$ cat config.mk
export PLATFORM = ihp-sg13g2
export DESIGN_NAME = pipe_elastic_buffer
export DESIGN_NICKNAME = d
export VERILOG_FILES = /design/src/rtl/pipe_elastic_buffer.sv
export SDC_FILE = /design/constraint.sdc
export NUM_CORES = 1
export LEC_CHECK = 0
export BUFFER_PORTS_ARGS = -buffer_cell sg13g2_buf_1
export CAP_MARGIN = 15
export CORE_MARGIN = 24
export CORE_UTILIZATION = 55
export DETAILED_ROUTE_END_ITERATION = 10
export PLACE_DENSITY_LB_ADDON = 0.05
export SLEW_MARGIN = 10
export SYNTH_ARGS = -nofsm -noshare
export SYNTH_HDL_FRONTEND = slang
export SYNTH_SLANG_ARGS = --single-unit
$ cat constraint.sdc
create_clock -name clk -period 2.9 [get_ports clk]
set_input_delay 0.435 -clock clk [delete_from_list [all_inputs] [get_ports clk]]
set_output_delay 0.435 -clock clk [all_outputs]
set_load 0.03 [all_outputs]
$ cat src/rtl/pipe_elastic_buffer.sv
// Elastic FIFO buffer between two pipeline stages: registered ready/valid,
// synchronous flush for redirects, and a saturating back-pressure counter.
module pipe_elastic_buffer #(
  parameter int WIDTH = 32,
  parameter int DEPTH = 2,
  parameter int CW    = $clog2(DEPTH + 1)
) (
  input  logic             clk,
  input  logic             reset,
  input  logic             in_valid,
  output logic             in_ready,
  input  logic [WIDTH-1:0] in_data,
  output logic             out_valid,
  input  logic             out_ready,
  output logic [WIDTH-1:0] out_data,
  input  logic             flush,
  output logic [CW-1:0]    occupancy,
  output logic [15:0]      stall_cnt
);

  localparam int AW = $clog2(DEPTH);

  logic [AW-1:0]    wr_ptr_q, wr_ptr_d;
  logic [AW-1:0]    rd_ptr_q, rd_ptr_d;
  logic [CW-1:0]    count_q, count_d;
  logic [15:0]      stall_q, stall_d;
  logic [WIDTH-1:0] mem_q [DEPTH];
  logic             push, pop;

  // Handshake outputs depend only on registered state.
  assign in_ready  = (count_q < CW'(DEPTH));
  assign out_valid = (count_q != '0);
  assign occupancy = count_q;
  assign stall_cnt = stall_q;
  // Gate the read so an empty buffer always shows a known, stable value.
  assign out_data  = out_valid ? mem_q[rd_ptr_q] : '0;

  always_comb begin
    push     = in_valid && in_ready && !flush;
    pop      = out_valid && out_ready && !flush;
    wr_ptr_d = wr_ptr_q;
    rd_ptr_d = rd_ptr_q;
    count_d  = count_q;
    stall_d  = stall_q;

    if (flush) begin
      wr_ptr_d = '0;
      rd_ptr_d = '0;
      count_d  = '0;
    end else begin
      if (push) wr_ptr_d = wr_ptr_q + AW'(1);
      if (pop)  rd_ptr_d = rd_ptr_q + AW'(1);
      case ({push, pop})
        2'b10:   count_d = count_q + CW'(1);
        2'b01:   count_d = count_q - CW'(1);
        default: count_d = count_q;
      endcase
    end

    // Back-pressure is counted independently of flush handling above.
    if (in_valid && !in_ready && !flush && (stall_q != 16'hFFFF))
      stall_d = stall_q + 16'd1;
  end

  always_ff @(posedge clk or negedge reset) begin
    if (!reset) begin
      wr_ptr_q <= '0;
      rd_ptr_q <= '0;
      count_q  <= '0;
      stall_q  <= '0;
    end else begin
      wr_ptr_q <= wr_ptr_d;
      rd_ptr_q <= rd_ptr_d;
      count_q  <= count_d;
      stall_q  <= stall_d;
    end
  end

  always_ff @(posedge clk) begin
    if (push) mem_q[wr_ptr_q] <= in_data;
  end

endmodule

## After elaboration in Yosys (flattened, before gate mapping)

Memories as Yosys holds them, arrays and structs flattened.
Index checks and enable logic that the tools add are counted.

- Muxes and demuxes: 9
- $lt $le $gt $ge: 1
- Reduce and logical (&&, ||, !) cells: 13
- $add $sub $neg: 5
- Equality and inequality tests: 3

Operators with widths:

| cell | count |
|---|---|
| $mux 32 | 1 |
| $add 16x1->16 const B | 1 |
| $ne 16x16->1 const B | 1 |
| $logic_and 1x1->1 | 7 |
| $mux 1 | 6 |
| $reduce_bool 2->1 | 3 |
| $pmux 2 s2 | 1 |
| $reduce_bool 3->1 | 1 |
| $add 1x1->1 const B | 2 |
| $add 2x1->2 const B | 1 |
| $eq 2x1->1 const B | 1 |
| $eq 2x2->1 const B | 1 |
| $logic_not 1->1 | 2 |
| $lt 2x2->1 const B | 1 |
| $mux 2 | 1 |
| $sub 2x1->2 const B | 1 |

- Word-level logic and storage cells: 36
- Bits in writable memories: 64
- Bits of input ports: 37
- Register bits after elaboration: 20
- Memories kept: 1

Memories:

| name | depth | bits a word | read ports | clocked after Yosys merged registers in | write ports | RTL line | RTL |
|---|---|---|---|---|---|---|---|
| mem_q | 2 | 32 | 1 | 0 | 1 | 27 | `logic [WIDTH-1:0] mem_q [DEPTH];` |

## Depth between registers and ports, before layout

Gate-level depths: netlist of run 1.

- Depth after elaboration: 6
- Depth in mapped cells: 5
- Gate-level depth less buffers: 5

## Worst setup path after synthesis of run 1

No wires, ideal clock.

- Path type: register -> output
- Start point: register count_q[1] (netlist: occupancy[1])
- End point: output port out_data[10]
- Required time: 2465 ps
- Arrival time: 804 ps
- Cell stages (with the launch flop): 4
- Path slack: 1661 ps
- Cell sequence: dfrbpq_1 -> nor2_1 -> buf_1 -> a21oi_1

- Word-level cells in the longest chain between the ends: 2

Ends and longest elaborated chain:

| item | RTL line | RTL |
|---|---|---|
| from (decl) | 25 | `logic [CW-1:0] count_q, count_d;` |
| from (signal assigned) | 74 | `count_q <= count_d;` |
| $reduce_bool 2->1 | 32 | `assign out_valid = (count_q != '0);` |
| $mux 32 | 36 | `assign out_data = out_valid ? mem_q[rd_ptr_q] : '0;` |
| to (decl) | 15 | `output logic [WIDTH-1:0] out_data,` |

No other way between the ends.

## Worst setup path in the final report of run 1

- Start point: register count_q[1] (netlist: occupancy[1])
- End point: output port out_data[7]

Same word-level chain as after synthesis.

==> metrics.log, run 1 <==
INFO  metric fraction_of_the_yosys_area_taken_by_sequential_cells = 58.59%
INFO  metric worst_path_largest_cell_delay = 320 ps
INFO  metric antenna_found_initial = 0
INFO  metric critical_path_peak_fanout = 8
INFO  metric grt_first_pass_wirelength = 19840 um
INFO  metric finalHoldWorstSlack = 292.3 ps
INFO  metric detail_route.first_pass.iterations = 4
INFO  metric post-dp-hpwl = 9976 um
INFO  metric report.final.hold_viol_count = 0
INFO  metric area_growth_syn_to_layout = 22.86%
INFO  metric worst_setup_hold_path_clk_slew = 30 ps
INFO  metric start_util = 56.80%
INFO  metric nNetsFinal = 560
INFO  metric clock-skew-final = 3.360 ps
INFO  metric synth_top_flop_cell = sg13g2_dfrbpq_1
INFO  metric total_switching_power = 610.3 uW
INFO  metric dpl_worst_slack = 1187 ps
INFO  metric crit_type = reg2out
INFO  metric post-place-cells = 504
INFO  metric fmax = 496.0 MHz
INFO  metric clk_path_buf_depth = 2
INFO  metric p_leak = 0.2809 uW
INFO  metric power_frac_comb = 13.7%
INFO  metric clk_latency = 330 ps
INFO  metric drc = 0
INFO  metric grt_pass1_vias = 3161
INFO  metric max_slew.worst_pin.slew = 370.6 ps
INFO  metric power.share.switching = 19.36%
INFO  metric root_buffer_selected_by_cts = sg13g2_buf_4
INFO  metric synth_seq_cells = 84
INFO  metric timing.final.crit_share = 69.52%
INFO  metric die_h = 161.0 um
INFO  metric yosys_warnings = 1
INFO  metric worst_slack = 883.8 ps
INFO  metric fillCellCount = 593
INFO  metric finish.instance_area = 8629 um2
INFO  metric path_cells = nor2_1 -> buf_1 -> buf_1 -> a21oi_1 -> buf_1
INFO  metric hold_path_class = reg2reg
INFO  metric cts_htree_levels = 4
INFO  metric final-max-slew-violation-count = 0
INFO  metric placed_cell_area = 8172 um2
INFO  metric synth_top_cells_by_count = sg13g2_dfrbpq_1, sg13g2_mux2_1, sg13g2_a21oi_1
INFO  metric slew-limit-headroom = 85.22%
INFO  metric largest_net_degree_at_the_start_of_global_routing = 17
INFO  metric io_buffer_count = 88
INFO  metric rsz0062_at_grt = no
INFO  metric core_region_area = 12370 um2
INFO  metric multi_input_comb_area = 2711 um2
INFO  metric failing_checks = fanout limit
INFO  metric tot_gr_track_use = 6.768%
INFO  metric yosys.cell_count.top_type = sg13g2_dfrbpq_1
INFO  metric final-seq-area = 4115 um2
INFO  metric powerDensity = 365.4 nW/um2
INFO  metric finalWirelength = 12470 um
INFO  metric cts_made_buffers = 17
INFO  metric yosys.area.top_type = sg13g2_dfrbpq_1
INFO  metric timing.critical_path.mode_cell = sg13g2_buf_1
INFO  metric clkSinkCount = 84
INFO  metric rows = 29
INFO  metric drtIter0Drc = 108
INFO  metric syn-mean-instance-area = 20.42 um2
INFO  metric power_report.internal_total = 2542 uW
INFO  metric timing.critical_path.buf_inv = 3
INFO  metric max-vdd-ir-drop = 0.003930 V
INFO  metric stdcell_count = 533
INFO  metric globalplace.congestion = 0.5312
INFO  metric antenna_cells = 0
INFO  metric num_vias = 2789
INFO  metric number_of_max_fanout_violations_in_the_final_report = 1
INFO  metric cts-hold-fix-buffers = 0
INFO  metric netlist-cell-type-count = 27
INFO  metric status = finished, violations left
INFO  metric critical-path-slowest-cell = sg13g2_nor2_1
INFO  metric worstPathRequired = 2470 ps
INFO  metric leftover_overflow_at_the_end_of_global_routing = 0
INFO  metric worstSetupStartpointType = flop
INFO  metric critPathArrivalTime = 1580 ps
INFO  metric setup_tns = 0 ps
INFO  metric floorplan.die.width = 161.0 um
INFO  metric io_pins = 89
INFO  metric netlist.area_leader.share = 58.59%
INFO  metric tap-cell-count = 0
INFO  metric detailed_route_wire_length_per_cell = 23.39 um
INFO  metric cell_count_after_synthesis = 344
INFO  metric post-route-min-period = 2016 ps
INFO  metric path_delay_family = buffers and inverters
INFO  metric tritoncts = done
INFO  metric timing.critical_path.to_type = primary output
INFO  metric power.share.sequential = 63.3%
INFO  metric post_cts.resized_instances = 0
INFO  metric die_area = 25920 um2
INFO  metric synth.cell_area = 7024 um2
INFO  metric timing.max_cap.violations = 0
INFO  metric power.share.clock = 23.1%
INFO  metric cts_setup_buffers = 0
INFO  metric antenna_violating_nets_post_route = 0
INFO  metric finish_stage_setup_viols = 0
INFO  metric share_of_cells_above_drive_strength_1 = 4.128%
INFO  metric synth_top_cells_by_area = sg13g2_dfrbpq_1, sg13g2_mux2_1, sg13g2_a21oi_1, sg13g2_nand2b_1, sg13g2_nand2_1
INFO  metric viasPerCell = 5.233
==> placed cells by master (no fill, tap or decap), drive strengths merged, types with 2 or more instances in the layout <==
master  netlist  routed
nand2b       34      34
nor2b         2       2
and2          3       3
buf          17     131
mux2         65      65
a21oi        43      43
tiehi         1      64
xor2          2       2
nor2         11      11
nand4         3       3
dfrbpq       84      84
o21ai         2       2
xnor2         7       7
nor3          9       9
a21o          2       2
nand3         3       3
inv          10      22
nand2        40      40
==> kinds of logic (layout without fill, tap and decap cells) <==
family	Yosys count	count (layout)	share of synthesized area, %
AOI/OAI and AO/OA	49	49	6.535
muxes	65	65	16.79
and+or+nand+nor	109	109	13.41
buffers and inverters	27	153	2.712
xor gates and xnor gates	9	9	1.860
DFF	84	84	58.59
other	1	64	0.1033
==> per-layer routing <==
| layer | GRT usage [%] | vias to the layer above | part of all wire, % | routed length, um |
|---|---|---|---|---|
| Metal1 | - | 1544 | - | - |
| Metal2 | 16.26 | 1215 | 52 | 6485 |
| Metal3 | 11.33 | 30 | 47 | 5803 |
| Metal4 | 0 | 0 | 1.4 | 180 |
| Metal5 | 0 | - | 0 | 0 |
==> cell type report <==
type / count / share of cell area (%)
Clock inverter: 12 / 0.7569
Clock buffer: 17 / 4.542
Multi-Input combinational cell: 232 / 31.41
Tie cell: 64 / 5.383
Inverter: 10 / 0.6308
Timing Repair Buffer: 114 / 9.588
Sequential cell: 84 / 47.69
==> worst paths after layout <==
path	from	endpoint	slack, ps	depth (start not counted)
worst max-delay path	occupancy[1]	out_data[7]	880	5
worst min-delay path	stall_cnt[13]	stall_cnt[13]	290	1
worst max register to register	occupancy[1]	mem_q[1][30]	1440	6
worst min register to register	stall_cnt[13]	stall_cnt[13]	290	1
max in group asynchronous	reset	occupancy[0]	2220	2
min in group asynchronous	reset	stall_cnt[6]	380	1
==> power groups by stage <==
stage	combinational [uW]	sequential, uW	clock, uW
finish	431	1990	727
global route	479	2020	792
CTS	438	2000	740
detailed placement	434	2010	0
global placement	423	2010	0
floorplan	316	1990	0
==> flip-flops by register name (all words and copies together), names as in the netlist <==
register and flops:
stall_cnt 16, occupancy 2, rd_ptr_q 1, mem_q 64
wr_ptr_q 1
==> stage by stage <==
stage	total power, uW	utilization, %
6_report	3153	69.79
5_1_grt	3288	69.79
4_1_cts	3176	69.79
3_5_place_dp	2447	66.09
3_3_place_gp	2429	66.09
2_1_floorplan	2309	-
==> worst reg2reg max path, stage by stage (launching register included) <==
cell and delay (ps):
sg13g2_dfrbpq_1 220, sg13g2_inv_1 70, sg13g2_nand2_1 110, sg13g2_nor3_2 220, sg13g2_buf_1 260, sg13g2_buf_1 250
sg13g2_mux2_1 210
(Power assumes the default switching activity.)
==> inputs of run 2 (changes only) <==
Clock period 2.9 ns to 1.89 ns, I/O delays scaled along.
==> metrics.log, run 2 (synthesized netlist as in run 1, its figures left out) <==
INFO  metric status = finished, violations left (unchanged)
INFO  metric failing_checks = fanout limit (unchanged)
INFO  metric post-route-min-period = 1684 ps
INFO  metric power.share.switching = 19.45% (was 19.36%)
INFO  metric max-vdd-ir-drop = 0.004669 V (was 0.003930 V)
INFO  metric io_buffer_count = 88 (unchanged)
INFO  metric power.share.clock = 23.1% (about the same)
INFO  metric leftover_overflow_at_the_end_of_global_routing = 0 (unchanged)
INFO  metric finalWirelength = 12670 um (was 12470 um)
INFO  metric clkSinkCount = 84 (unchanged)
INFO  metric tap-cell-count = 0 (unchanged)
INFO  metric largest_register_ff_count = 64 (unchanged)
INFO  metric power_frac_comb = 13.7% (about the same)
INFO  metric cts_htree_levels = 4 (unchanged)
INFO  metric share_of_cells_above_drive_strength_1 = 4.082% (was 4.128%)
INFO  metric core_region_area = 12370 um2 (unchanged)
INFO  metric number_of_max_fanout_violations_in_the_final_report = 1 (unchanged)
INFO  metric max_slew.worst_pin.slew = 374.7 ps (was 370.6 ps)
INFO  metric drc = 0 (unchanged)
INFO  metric tritoncts = done (unchanged)
INFO  metric power.share.sequential = 63.2% (was 63.3%)
INFO  metric report.final.hold_viol_count = 0 (unchanged)
INFO  metric powerDensity = 558.9 nW/um2 (was 365.4 nW/um2)
INFO  metric clk_path_buf_depth = 2 (unchanged)
INFO  metric fmax = 593.7 MHz
INFO  metric max_flop_register = mem_q (unchanged)
INFO  metric clock-skew-final = 4.273 ps (was 3.360 ps)
INFO  metric timing.max_cap.violations = 0 (unchanged)
INFO  metric crit_type = reg2out (unchanged)
INFO  metric post_cts.resized_instances = 0 (unchanged)
INFO  metric antenna_cells = 0 (unchanged)
INFO  metric critPathArrivalTime = 1400 ps (was 1580 ps)
INFO  metric die_area = 25920 um2 (unchanged)
INFO  metric finish.instance_area = 8673 um2 (was 8629 um2)
INFO  metric final-max-slew-violation-count = 0 (unchanged)
INFO  metric worst_setup_hold_path_clk_slew = 30 ps (about the same)
INFO  metric power_report.internal_total = 3904 uW (was 2542 uW)
INFO  metric post-dp-hpwl = 10200 um (was 9976 um)
INFO  metric slew-limit-headroom = 85.05% (was 85.22%)
INFO  metric num_vias = 2831 (was 2789)
INFO  metric grt_first_pass_wirelength = 20200 um (was 19840 um)
INFO  metric detailed_route_wire_length_per_cell = 23.50 um (was 23.39 um)
INFO  metric hold_path_class = in2reg (was reg2reg)
INFO  metric clk_latency = 330 ps (about the same)
INFO  metric worstPathRequired = 1610 ps (was 2470 ps)
INFO  metric total_switching_power = 942.8 uW (was 610.3 uW)
INFO  metric finish_stage_setup_viols = 0 (unchanged)
INFO  metric globalplace.congestion = 0.5335 (was 0.5312)
INFO  metric cts_made_buffers = 17 (unchanged)
INFO  metric critical_path_peak_fanout = 8 (unchanged)
INFO  metric start_util = 56.80% (unchanged)
INFO  metric layout.cells.most_common = sg13g2_buf_1 (unchanged)
INFO  metric cts-hold-fix-buffers = 0 (unchanged)
INFO  metric detail_route.first_pass.iterations = 4 (unchanged)
INFO  metric worstSetupStartpointType = flop (unchanged)
INFO  metric drtIter0Drc = 144 (was 108)
INFO  metric nNetsFinal = 566 (was 560)
INFO  metric placed_cell_area = 8216 um2 (was 8172 um2)
INFO  metric cts_setup_buffers = 0 (unchanged)
INFO  metric timing.final.crit_share = 89.12%
INFO  metric floorplan.die.width = 161.0 um (unchanged)
INFO  metric rsz0062_at_grt = no (unchanged)
INFO  metric mostFrequentLayoutCells = sg13g2_buf_1, sg13g2_dfrbpq_1, sg13g2_mux2_1 (unchanged)
INFO  metric setup_tns = 0 ps (unchanged)
INFO  metric antenna_found_initial = 0 (unchanged)
INFO  metric viasPerCell = 5.252 (was 5.233)
INFO  metric io_pins = 89 (unchanged)
INFO  metric timing.critical_path.to_type = primary output (unchanged)
INFO  metric rows = 29 (unchanged)
INFO  metric grt_pass1_vias = 3140 (was 3161)
INFO  metric root_buffer_selected_by_cts = sg13g2_buf_4 (unchanged)
INFO  metric area_growth_syn_to_layout = 23.48% (was 22.86%)
INFO  metric die_h = 161.0 um (unchanged)
INFO  metric p_leak = 0.2760 uW (was 0.2809 uW)
INFO  metric largest_net_degree_at_the_start_of_global_routing = 17 (unchanged)
INFO  metric tot_gr_track_use = 6.924% (was 6.768%)
INFO  metric antenna_violating_nets_post_route = 0 (unchanged)
-- run 2: cell types whose count changed in the layout (fill, tap and decap cells not counted) --
| cell | delta |
|---|---|
| sg13g2_buf_1 | +6 |
-- run 2: metal layers --
| layer | GRT usage [%] | vias up | routed length, um |
|---|---|---|---|
| Metal3 | 11.20 | 15 | 5716 |
| Metal5 | 0 | - | 19 |
| Metal1 | - | 1558 | - |
| Metal2 | 17.14 | 1256 | 6807 |
| Metal4 | 0 | 2 | 124 |
-- run 2: worst paths after layout --
kind	depth (start not counted)	slack, ps	endpoint	start
worst max register to register	5	630	mem_q[1][29]	occupancy[1]
max in group asynchronous	2	1360	rd_ptr_q	reset
worst min-delay path	2	150	mem_q[1][19]	in_data[19]
worst max-delay path	7	210	out_data[5]	rd_ptr_q
worst min register to register	1	290	stall_cnt[13]	stall_cnt[13]
min in group asynchronous	1	250	stall_cnt[7]	reset
-- run 2: critical path: stages, from the launching register on --
cell and delay, ps:
sg13g2_dfrbpq_1 250, sg13g2_buf_1 180, sg13g2_buf_1 110, sg13g2_buf_1 160, sg13g2_buf_1 100, sg13g2_nand2b_1 70, sg13g2_a21oi_1 60, sg13g2_buf_1 140
-- run 2: per-stage QoR --
| stage | hold WS, ps | instances | worst slack, ps | util [%] | total power (uW) |
|---|---|---|---|---|---|
| after detailed placement | 283.1 | 510 | 511.1 | 66.44 | 3758 |
| after CTS | 132.8 | 539 | 153.1 | 70.14 | 4882 |
| final | 149.8 | 539 | 205.6 | 70.14 | 4847 |
| after global placement | 283.9 | 509 | 526.0 | 66.38 | 3726 |
| after floorplan | 299.0 | 407 | 664.1 | - | 3543 |
| after global routing | 118.4 | 539 | 1.626 | 70.14 | 5054 |
-- run 2: power groups by stage --
stage          Clock (uW)  Combinational [uW]  Sequential (uW)
3_3_place_gp            0                 650             3080
3_5_place_dp            0                 667             3090
2_1_floorplan           0                 485             3060
4_1_cts              1140                 673             3070
6_report             1120                 665             3060
5_1_grt              1220                 740             3100
-- run 2: cell type report --
| type | count | area, um2 |
|---|---|---|
| fillers | 589 | 3692 |
| repair buffers | 120 | 870.9 |
| inverters | 10 | 54.43 |
| flip-flops and latches | 84 | 4115 |
| multi-input cells | 232 | 2711 |
| tie cells | 64 | 464.5 |
| clock inverters | 12 | 65.32 |
| clock buffers | 17 | 391.9 |
